File: src/rtl/spi_flash_slave.sv
// rtl/spi_flash_slave.sv - SPI flash responder over an on-chip byte array, oversampled in clk.
// Optional JEDEC RDID (0x9F) response is built when SPI_FLASH_SLAVE_RDID_EN is defined.
module spi_flash_slave #(
    parameter int ADDR_W  = 8,
    parameter int SECT_W  = 4,
    parameter int PP_BUSY = 64
`ifdef SPI_FLASH_SLAVE_RDID_EN
    ,
    parameter logic [23:0] JEDEC_ID = 24'hC22017
`endif
) (
    input  logic clk,
    input  logic reset_n,
    input  logic CLK,
    input  logic CS,
    input  logic D,
    output logic Q,
    output logic wip
);
    localparam logic [7:0] OP_READ = 8'h03;
    localparam logic [7:0] OP_WREN = 8'h06;
    localparam logic [7:0] OP_PP   = 8'h02;
    localparam logic [7:0] OP_SE   = 8'hD8;
    localparam logic [7:0] OP_BE   = 8'hC7;
    localparam logic [7:0] OP_RDSR = 8'h05;
`ifdef SPI_FLASH_SLAVE_RDID_EN
    localparam logic [7:0] OP_RDID = 8'h9F;
`endif
    localparam logic [ADDR_W-1:0] A_ONE    = 1;
    localparam logic [SECT_W-1:0] SECT_ONE = 1;

    typedef enum logic [2:0] {
        ST_IDLE, ST_CMD, ST_ADDR, ST_RD_DATA, ST_PP_DATA, ST_STATUS, ST_IGNORE
`ifdef SPI_FLASH_SLAVE_RDID_EN
        , ST_RDID
`endif
    } state_t;

    logic [7:0] mem [2**ADDR_W];

    state_t            state_q, state_d;
    logic [2:0]        sclk_q, sclk_d, cs_q, cs_d;
    logic [1:0]        din_q, din_d;
    logic [5:0]        nbits_q, nbits_d;
    logic [2:0]        idx_q, idx_d;
    logic [6:0]        rx_q, rx_d;
    logic [7:0]        op_q, op_d, tx_q, tx_d;
    logic [ADDR_W-1:0] addr_q, addr_d, er_addr_q, er_addr_d, er_end_q, er_end_d;
    logic              q_q, q_d, wip_q, wip_d, erase_q, erase_d, pp_any_q, pp_any_d;
    logic [1:0]        status_q, status_d;
    logic [15:0]       busy_q, busy_d;
`ifdef SPI_FLASH_SLAVE_RDID_EN
    logic [1:0]        id_cnt_q, id_cnt_d;
    logic [7:0]        id_byte;
    assign id_byte = (id_cnt_q == 2'd0) ? JEDEC_ID[23:16] :
                     (id_cnt_q == 2'd1) ? JEDEC_ID[15:8] : JEDEC_ID[7:0];
`endif

    logic              sck_rise, sck_fall, cs_rise, cs_fall, din, mem_we;
    logic [7:0]        rx_byte, mem_rd, mem_wd;
    logic [ADDR_W-1:0] mem_wa;

    assign sck_rise = sclk_q[1] & ~sclk_q[2];
    assign sck_fall = ~sclk_q[1] & sclk_q[2];
    assign cs_rise  = cs_q[1] & ~cs_q[2];
    assign cs_fall  = ~cs_q[1] & cs_q[2];
    assign din      = din_q[1];
    assign rx_byte  = {rx_q, din};
    assign mem_rd   = mem[addr_q];
    assign Q        = q_q;
    assign wip      = wip_q;

    always_comb begin
        sclk_d    = {sclk_q[1:0], CLK};
        cs_d      = {cs_q[1:0], CS};
        din_d     = {din_q[0], D};
        state_d   = state_q;
        nbits_d   = nbits_q;
        idx_d     = idx_q;
        rx_d      = rx_q;
        op_d      = op_q;
        addr_d    = addr_q;
        tx_d      = tx_q;
        q_d       = q_q;
        status_d  = status_q;
        wip_d     = status_q[0];
        busy_d    = busy_q;
        erase_d   = erase_q;
        er_addr_d = er_addr_q;
        er_end_d  = er_end_q;
        pp_any_d  = pp_any_q;
`ifdef SPI_FLASH_SLAVE_RDID_EN
        id_cnt_d  = id_cnt_q;
`endif
        mem_we    = 1'b0;
        mem_wa    = addr_q;
        mem_wd    = 8'hFF;

        // Background program timer and erase engine; both only run while WIP=1,
        // which keeps them from ever colliding with a PP_DATA write.
        if (busy_q != 16'd0) begin
            busy_d = busy_q - 16'd1;
            if (busy_q == 16'd1) status_d = 2'b00;
        end
        if (erase_q) begin
            mem_we    = 1'b1;
            mem_wa    = er_addr_q;
            er_addr_d = er_addr_q + A_ONE;
            if (er_addr_q == er_end_q) begin
                erase_d  = 1'b0;
                status_d = 2'b00;
            end
        end

        if (cs_rise) begin
            state_d = ST_IDLE;
            q_d     = 1'b0;
            tx_d    = 8'h00;
            op_d    = 8'h00;
            if (op_q == OP_WREN && nbits_q == 6'd8) begin
                status_d[1] = 1'b1;
            end else if (status_q[1]) begin
                if (op_q == OP_PP && pp_any_q) begin
                    status_d[0] = 1'b1;
                    busy_d      = 16'(PP_BUSY);
                end else if (op_q == OP_SE && nbits_q == 6'd32) begin
                    status_d[0] = 1'b1;
                    erase_d     = 1'b1;
                    er_addr_d   = {addr_q[ADDR_W-1:SECT_W], {SECT_W{1'b0}}};
                    er_end_d    = {addr_q[ADDR_W-1:SECT_W], {SECT_W{1'b1}}};
                end else if (op_q == OP_BE && nbits_q == 6'd8) begin
                    status_d[0] = 1'b1;
                    erase_d     = 1'b1;
                    er_addr_d   = '0;
                    er_end_d    = '1;
                end
            end
        end else if (cs_fall) begin
            state_d  = ST_CMD;
            nbits_d  = 6'd0;
            idx_d    = 3'd0;
            op_d     = 8'h00;
            pp_any_d = 1'b0;
            q_d      = 1'b0;
        end else if (state_q != ST_IDLE && sck_rise) begin
            rx_d  = rx_byte[6:0];
            idx_d = idx_q + 3'd1;
            if (nbits_q != 6'd63) nbits_d = nbits_q + 6'd1;
            case (state_q)
                ST_CMD: if (idx_q == 3'd7) begin
                    if (status_q[0] && rx_byte != OP_RDSR) begin
                        state_d = ST_IGNORE;
                    end else begin
                        op_d = rx_byte;
                        case (rx_byte)
                            OP_READ, OP_PP, OP_SE: state_d = ST_ADDR;
                            OP_RDSR:               state_d = ST_STATUS;
`ifdef SPI_FLASH_SLAVE_RDID_EN
                            OP_RDID: begin
                                state_d  = ST_RDID;
                                id_cnt_d = 2'd0;
                            end
`endif
                            default:               state_d = ST_IGNORE;
                        endcase
                    end
                end
                ST_ADDR: begin
                    addr_d = {addr_q[ADDR_W-2:0], din};
                    if (nbits_q == 6'd31) begin
                        if (op_q == OP_READ)                  state_d = ST_RD_DATA;
                        else if (op_q == OP_PP && status_q[1]) state_d = ST_PP_DATA;
                        else                                   state_d = ST_IGNORE;
                    end
                end
                ST_PP_DATA: if (idx_q == 3'd7) begin
                    mem_we   = 1'b1;
                    mem_wd   = mem_rd & rx_byte;
                    addr_d   = {addr_q[ADDR_W-1:SECT_W], addr_q[SECT_W-1:0] + SECT_ONE};
                    pp_any_d = 1'b1;
                end
                default: ;
            endcase
        end else if (state_q != ST_IDLE && sck_fall) begin
            // Byte boundaries fall on idx 0; load there, otherwise shift.
            q_d  = tx_q[7];
            tx_d = {tx_q[6:0], 1'b0};
            case (state_q)
                ST_RD_DATA: if (idx_q == 3'd0) begin
                    q_d    = mem_rd[7];
                    tx_d   = {mem_rd[6:0], 1'b0};
                    addr_d = addr_q + A_ONE;
                end
                ST_STATUS: if (idx_q == 3'd0) begin
                    q_d  = 1'b0;
                    tx_d = {5'b0, status_q, 1'b0};
                end
`ifdef SPI_FLASH_SLAVE_RDID_EN
                ST_RDID: if (idx_q == 3'd0) begin
                    if (id_cnt_q != 2'd3) begin
                        q_d      = id_byte[7];
                        tx_d     = {id_byte[6:0], 1'b0};
                        id_cnt_d = id_cnt_q + 2'd1;
                    end else begin
                        q_d  = 1'b0;
                        tx_d = 8'h00;
                    end
                end
`endif
                default: begin
                    q_d  = 1'b0;
                    tx_d = 8'h00;
                end
            endcase
        end
    end

    always_ff @(posedge clk or negedge reset_n) begin
        if (!reset_n) begin
            state_q   <= ST_IDLE;
            sclk_q    <= 3'b000;
            cs_q      <= 3'b111;
            din_q     <= 2'b00;
            nbits_q   <= 6'd0;
            idx_q     <= 3'd0;
            rx_q      <= 7'd0;
            op_q      <= 8'h00;
            addr_q    <= '0;
            tx_q      <= 8'h00;
            q_q       <= 1'b0;
            status_q  <= 2'b00;
            wip_q     <= 1'b0;
            busy_q    <= 16'd0;
            erase_q   <= 1'b0;
            er_addr_q <= '0;
            er_end_q  <= '0;
            pp_any_q  <= 1'b0;
`ifdef SPI_FLASH_SLAVE_RDID_EN
            id_cnt_q  <= 2'd0;
`endif
        end else begin
            state_q   <= state_d;
            sclk_q    <= sclk_d;
            cs_q      <= cs_d;
            din_q     <= din_d;
            nbits_q   <= nbits_d;
            idx_q     <= idx_d;
            rx_q      <= rx_d;
            op_q      <= op_d;
            addr_q    <= addr_d;
            tx_q      <= tx_d;
            q_q       <= q_d;
            status_q  <= status_d;
            wip_q     <= wip_d;
            busy_q    <= busy_d;
            erase_q   <= erase_d;
            er_addr_q <= er_addr_d;
            er_end_q  <= er_end_d;
            pp_any_q  <= pp_any_d;
`ifdef SPI_FLASH_SLAVE_RDID_EN
            id_cnt_q  <= id_cnt_d;
`endif
        end
    end

    always_ff @(posedge clk) begin
        if (mem_we) mem[mem_wa] <= mem_wd;
    end
endmodule

File: config.mk
export PLATFORM = ihp-sg13g2
export DESIGN_NAME = spi_flash_slave
export DESIGN_NICKNAME = d
export VERILOG_FILES = /design/src/rtl/spi_flash_slave.sv
export SDC_FILE = /design/constraint.sdc
export NUM_CORES = 2
export LEC_CHECK = 0
export BUFFER_PORTS_ARGS = -buffer_cell sg13g2_buf_2
export CAP_MARGIN = 5
export CORE_AREA = 30 30 747 750
export DETAILED_ROUTE_END_ITERATION = 6
export DIE_AREA = 0 0 777 780
export SLEW_MARGIN = 20
export SYNTH_ARGS = -nofsm -noshare
export SYNTH_HDL_FRONTEND = slang
export SYNTH_SLANG_ARGS = --single-unit
File: constraint.sdc
create_clock -name clk -period 4.3 [get_ports clk]
set_input_delay 0.645 -clock clk [delete_from_list [all_inputs] [get_ports clk]]
set_output_delay 0.645 -clock clk [all_outputs]
set_load 0.01 [all_outputs]
==> results_dict.tcl <==
set metrics [dict create \
    drt-metal2-wl_um 231000 \
    cts_hold_buf 0 \
    final_util_pct 43.6 \
    critPathTopFamily "buffers and inverters" \
    wl_metal3_um 221000 \
    grt_max_degree 17 \
    metal4_length_um 30800 \
    worst_slack_ns 0.436 \
    synth_top_cell_by_area "dfrbpq_1" \
    violations "fanout limit" \
    crit_buf_inv 5 \
    r2r_end "mem[221][2]" \
    post-dp-hpwl_um 373000 \
    cpMaxStageDelayCell "nand4_1" \
    crit_type "flop to flop" \
    worstSetupStartpoint "addr_q[0]" \
    p_clk_share_pct 36.7 \
    synth_cell_type_count 38 \
    cp_common_cell "buf_1" \
    yosysWarnings 1 \
    vias_per_cell 6.45 \
    min_period_ns 3.86 \
    hold_path.class "flop to flop" \
    ioPinCount 7 \
    r2r_setup_slack_ns 0.44 \
    initialDrtViolationCount 5752 \
    fin_hold_ws_ns 0.195 \
    place_area_um2 207000 \
    r2r_cells 12 \
    rsz0062_at_grt "false" \
    synthTopCellsByCount "dfrbpq_1, nor2_1, a21oi_1, mux4_1, o21ai_1" \
    cts_tree "built" \
    p_comb_share_pct 12.1 \
    p_int_mw 43.9 \
    n_fill_cell 29700 \
    powerDensity_nw_per_um2 235 \
    fin_cells 12800 \
    ys_seq_area_share_pct 51.0 \
    wl_per_cell_um 37.9 \
    setup_violations 0 \
    grt.overflow.total 0 \
    r2r-start "addr_q[0]" \
    end_kind "flop" \
    cp-endpoint "mem[221][2]" \
    power.leakage_nw 19400 \
    cts_sinks 2133 \
    cp_data_required_time_ns 4.63 \
    cts_setup_buffers 0 \
    grt_pass1_vias 81900 \
    critical_path.max_stage_delay_ns 0.48 \
    switching_share_pct 16.9 \
    fp-row-count 190 \
    port_buffers 6 \
    final_max_slew_viol_count 0 \
    taps 0 \
    max_cap_viol_count 0 \
    clock_latency_ns 0.49 \
    cp_max_fo 8 \
    grt_pass1_wl_um 687000 \
    dr_total_vias 82600 \
    p_sw_mw 8.96 \
    tns_ns 0 \
    initial_core_util_pct 39.8 \
    drv_fanout 3 \
    routed_wl_um 486000 \
    max-clock-path-buffers 4 \
    synthTopCellsByArea "dfrbpq_1, mux4_1, a21oi_1" \
    p_seq_share_pct 51.2 \
    yosysMostFrequentCell "dfrbpq_1" \
    avgSynthCellArea_um2 19.9 \
    synthFlopType "dfrbpq_1" \
    synth.top_cell.area_share_pct 51.0 \
    outcome "complete, but fails checks" \
    path_depth 12 \
    critical_path_arrival_ns 4.19 \
    dieArea_um2 606000 \
    nets 12800 \
    relSlewSlack_pct 62.6 \
    ir_drop_mv 10.6 \
    dpl.cell_count 12400 \
    grt.total_usage_pct 9.99 \
    syn_inst 10300 \
    cts-root-buf "buf_16" \
    core_um2 515000 \
    syn2layout_area_growth_pct 9.72 \
    drc 0 \
    p_total_mw 52.9 \
    place_congestion 0.530 \
    crit_chain "buf_1, buf_1, mux4_1, nand2_1, nand3_1, nand4_1, nand4_1, a221oi_1, buf_8, buf_1, buf_1, a21oi_1" \
    antenna_found_initial 6 \
    synth-seq-cells 2133 \
    htree_num_levels 6 \
    worstMarginPinSlew_ns 0.939 \
    ctsResizeCount 0 \
    drtPass1Iterations 5 \
    die_w_um 777 \
    chipHeight_um 780 \
    fmax_mhz 259 \
    dp_slack_ns 0.519 \
    antenna_left 0 \
    synth.cell_area_um2 205000 \
    path_clk_slew_ns 0.03 \
    multi_input_area_um2 75800 \
    drive_gt1_share_pct 7.33 \
    fin_crit_sh_pct 89.9 \
    hold_viol_final 0 \
    seqCellArea_um2 104000 \
    final_area_um2 225000 \
    finClkSkew_ns 0.0335 \
    numCtsBuffers 348 \
    cp-start-kind "flop" \
]
==> per-layer routing <==
layer | up-vias | track usage (%) | share of wire (%)
Metal2 | 39100 | 22.7 | 47
Metal5 | - | 0.132 | 0.74
Metal1 | 40400 | - | -
Metal4 | 213 | 0.898 | 6.3
Metal3 | 2846 | 16.7 | 45
==> logic make-up (layout without fill, tap and decap cells) <==
group,after synthesis,after routing,synth area share [%]
DFF,2133,2133,51.0
muxes,775,775,11.8
AOI/OAI and AO/OA,2513,2513,12.2
buffers and inverters,1502,1982,11.9
other,1,2055,0.00354
and+or+nand+nor,3330,3330,12.8
xor gates and xnor gates,27,27,0.191
==> cell usage in the layout, fill, tap and decap left out, types with 24 or more instances in the layout <==
cell type,instances
a21oi_1,1657
a21oi_2,305
a221oi_1,61
a22oi_1,56
and2_1,171
buf_1,1178
buf_16,381
buf_2,172
buf_4,24
buf_8,24
dfrbpq_1,2133
inv_1,199
mux2_1,267
mux4_1,508
nand2_1,393
nand2b_1,103
nand3_1,59
nand4_1,32
nor2_1,2005
nor2b_1,124
nor3_1,341
o21ai_1,411
tiehi,2048
==> registers in the layout, indices dropped and copies added, names as in the netlist <==
register / count
op_q: 8
state_q: 3
mem: 2048
din_q: 2
addr_q: 8
er_addr_q: 8
cs_q: 3
pp_any_q: 1
er_end_q: 5
sclk_q: 3
busy_q: 16
idx_q: 3
Q: 1
nbits_q: 6
rx_q: 7
wip: 1
tx_q: 7
erase_q: 1
status_q: 2
==> power by group through the flow <==
| stage | registers [mW] | clock network, mW | logic [mW] |
|---|---|---|---|
| 2_1_floorplan | 27.2 | 0 | 5.96 |
| 3_3_place_gp | 27.3 | 0 | 6.34 |
| 3_5_place_dp | 27.3 | 0 | 6.35 |
| 4_1_cts | 27.1 | 19.3 | 6.35 |
| 5_1_grt | 27.1 | 20.1 | 6.62 |
| 6_report | 27.1 | 19.4 | 6.40 |
==> worst min path at each step <==
stage | cells after the start | slack [ns] | to | start
2_1_floorplan | 0 | 0.18 | cs_q[1] | cs_q[0]
3_3_place_gp | 0 | 0.19 | din_q[1] | din_q[0]
3_5_place_dp | 0 | 0.19 | din_q[1] | din_q[0]
4_1_cts | 1 | 0.07 | din_q[0] | D
5_1_grt | 1 | 0.08 | sclk_q[0] | CLK
6_report | 0 | 0.20 | din_q[1] | din_q[0]
==> cell type report <==
cell class | count | area share, %
Sequential cell | 2133 | 46.5
Multi-Input combinational cell | 6645 | 33.8
Clock buffer | 381 | 7.69
Tie cell | 2048 | 6.62
Timing Repair Buffer | 1398 | 4.91
Inverter | 201 | 0.489
Antenna cell | 7 | 0.0170
Clock inverter | 2 | 0.00565
Power figures use the tool's default switching activity.
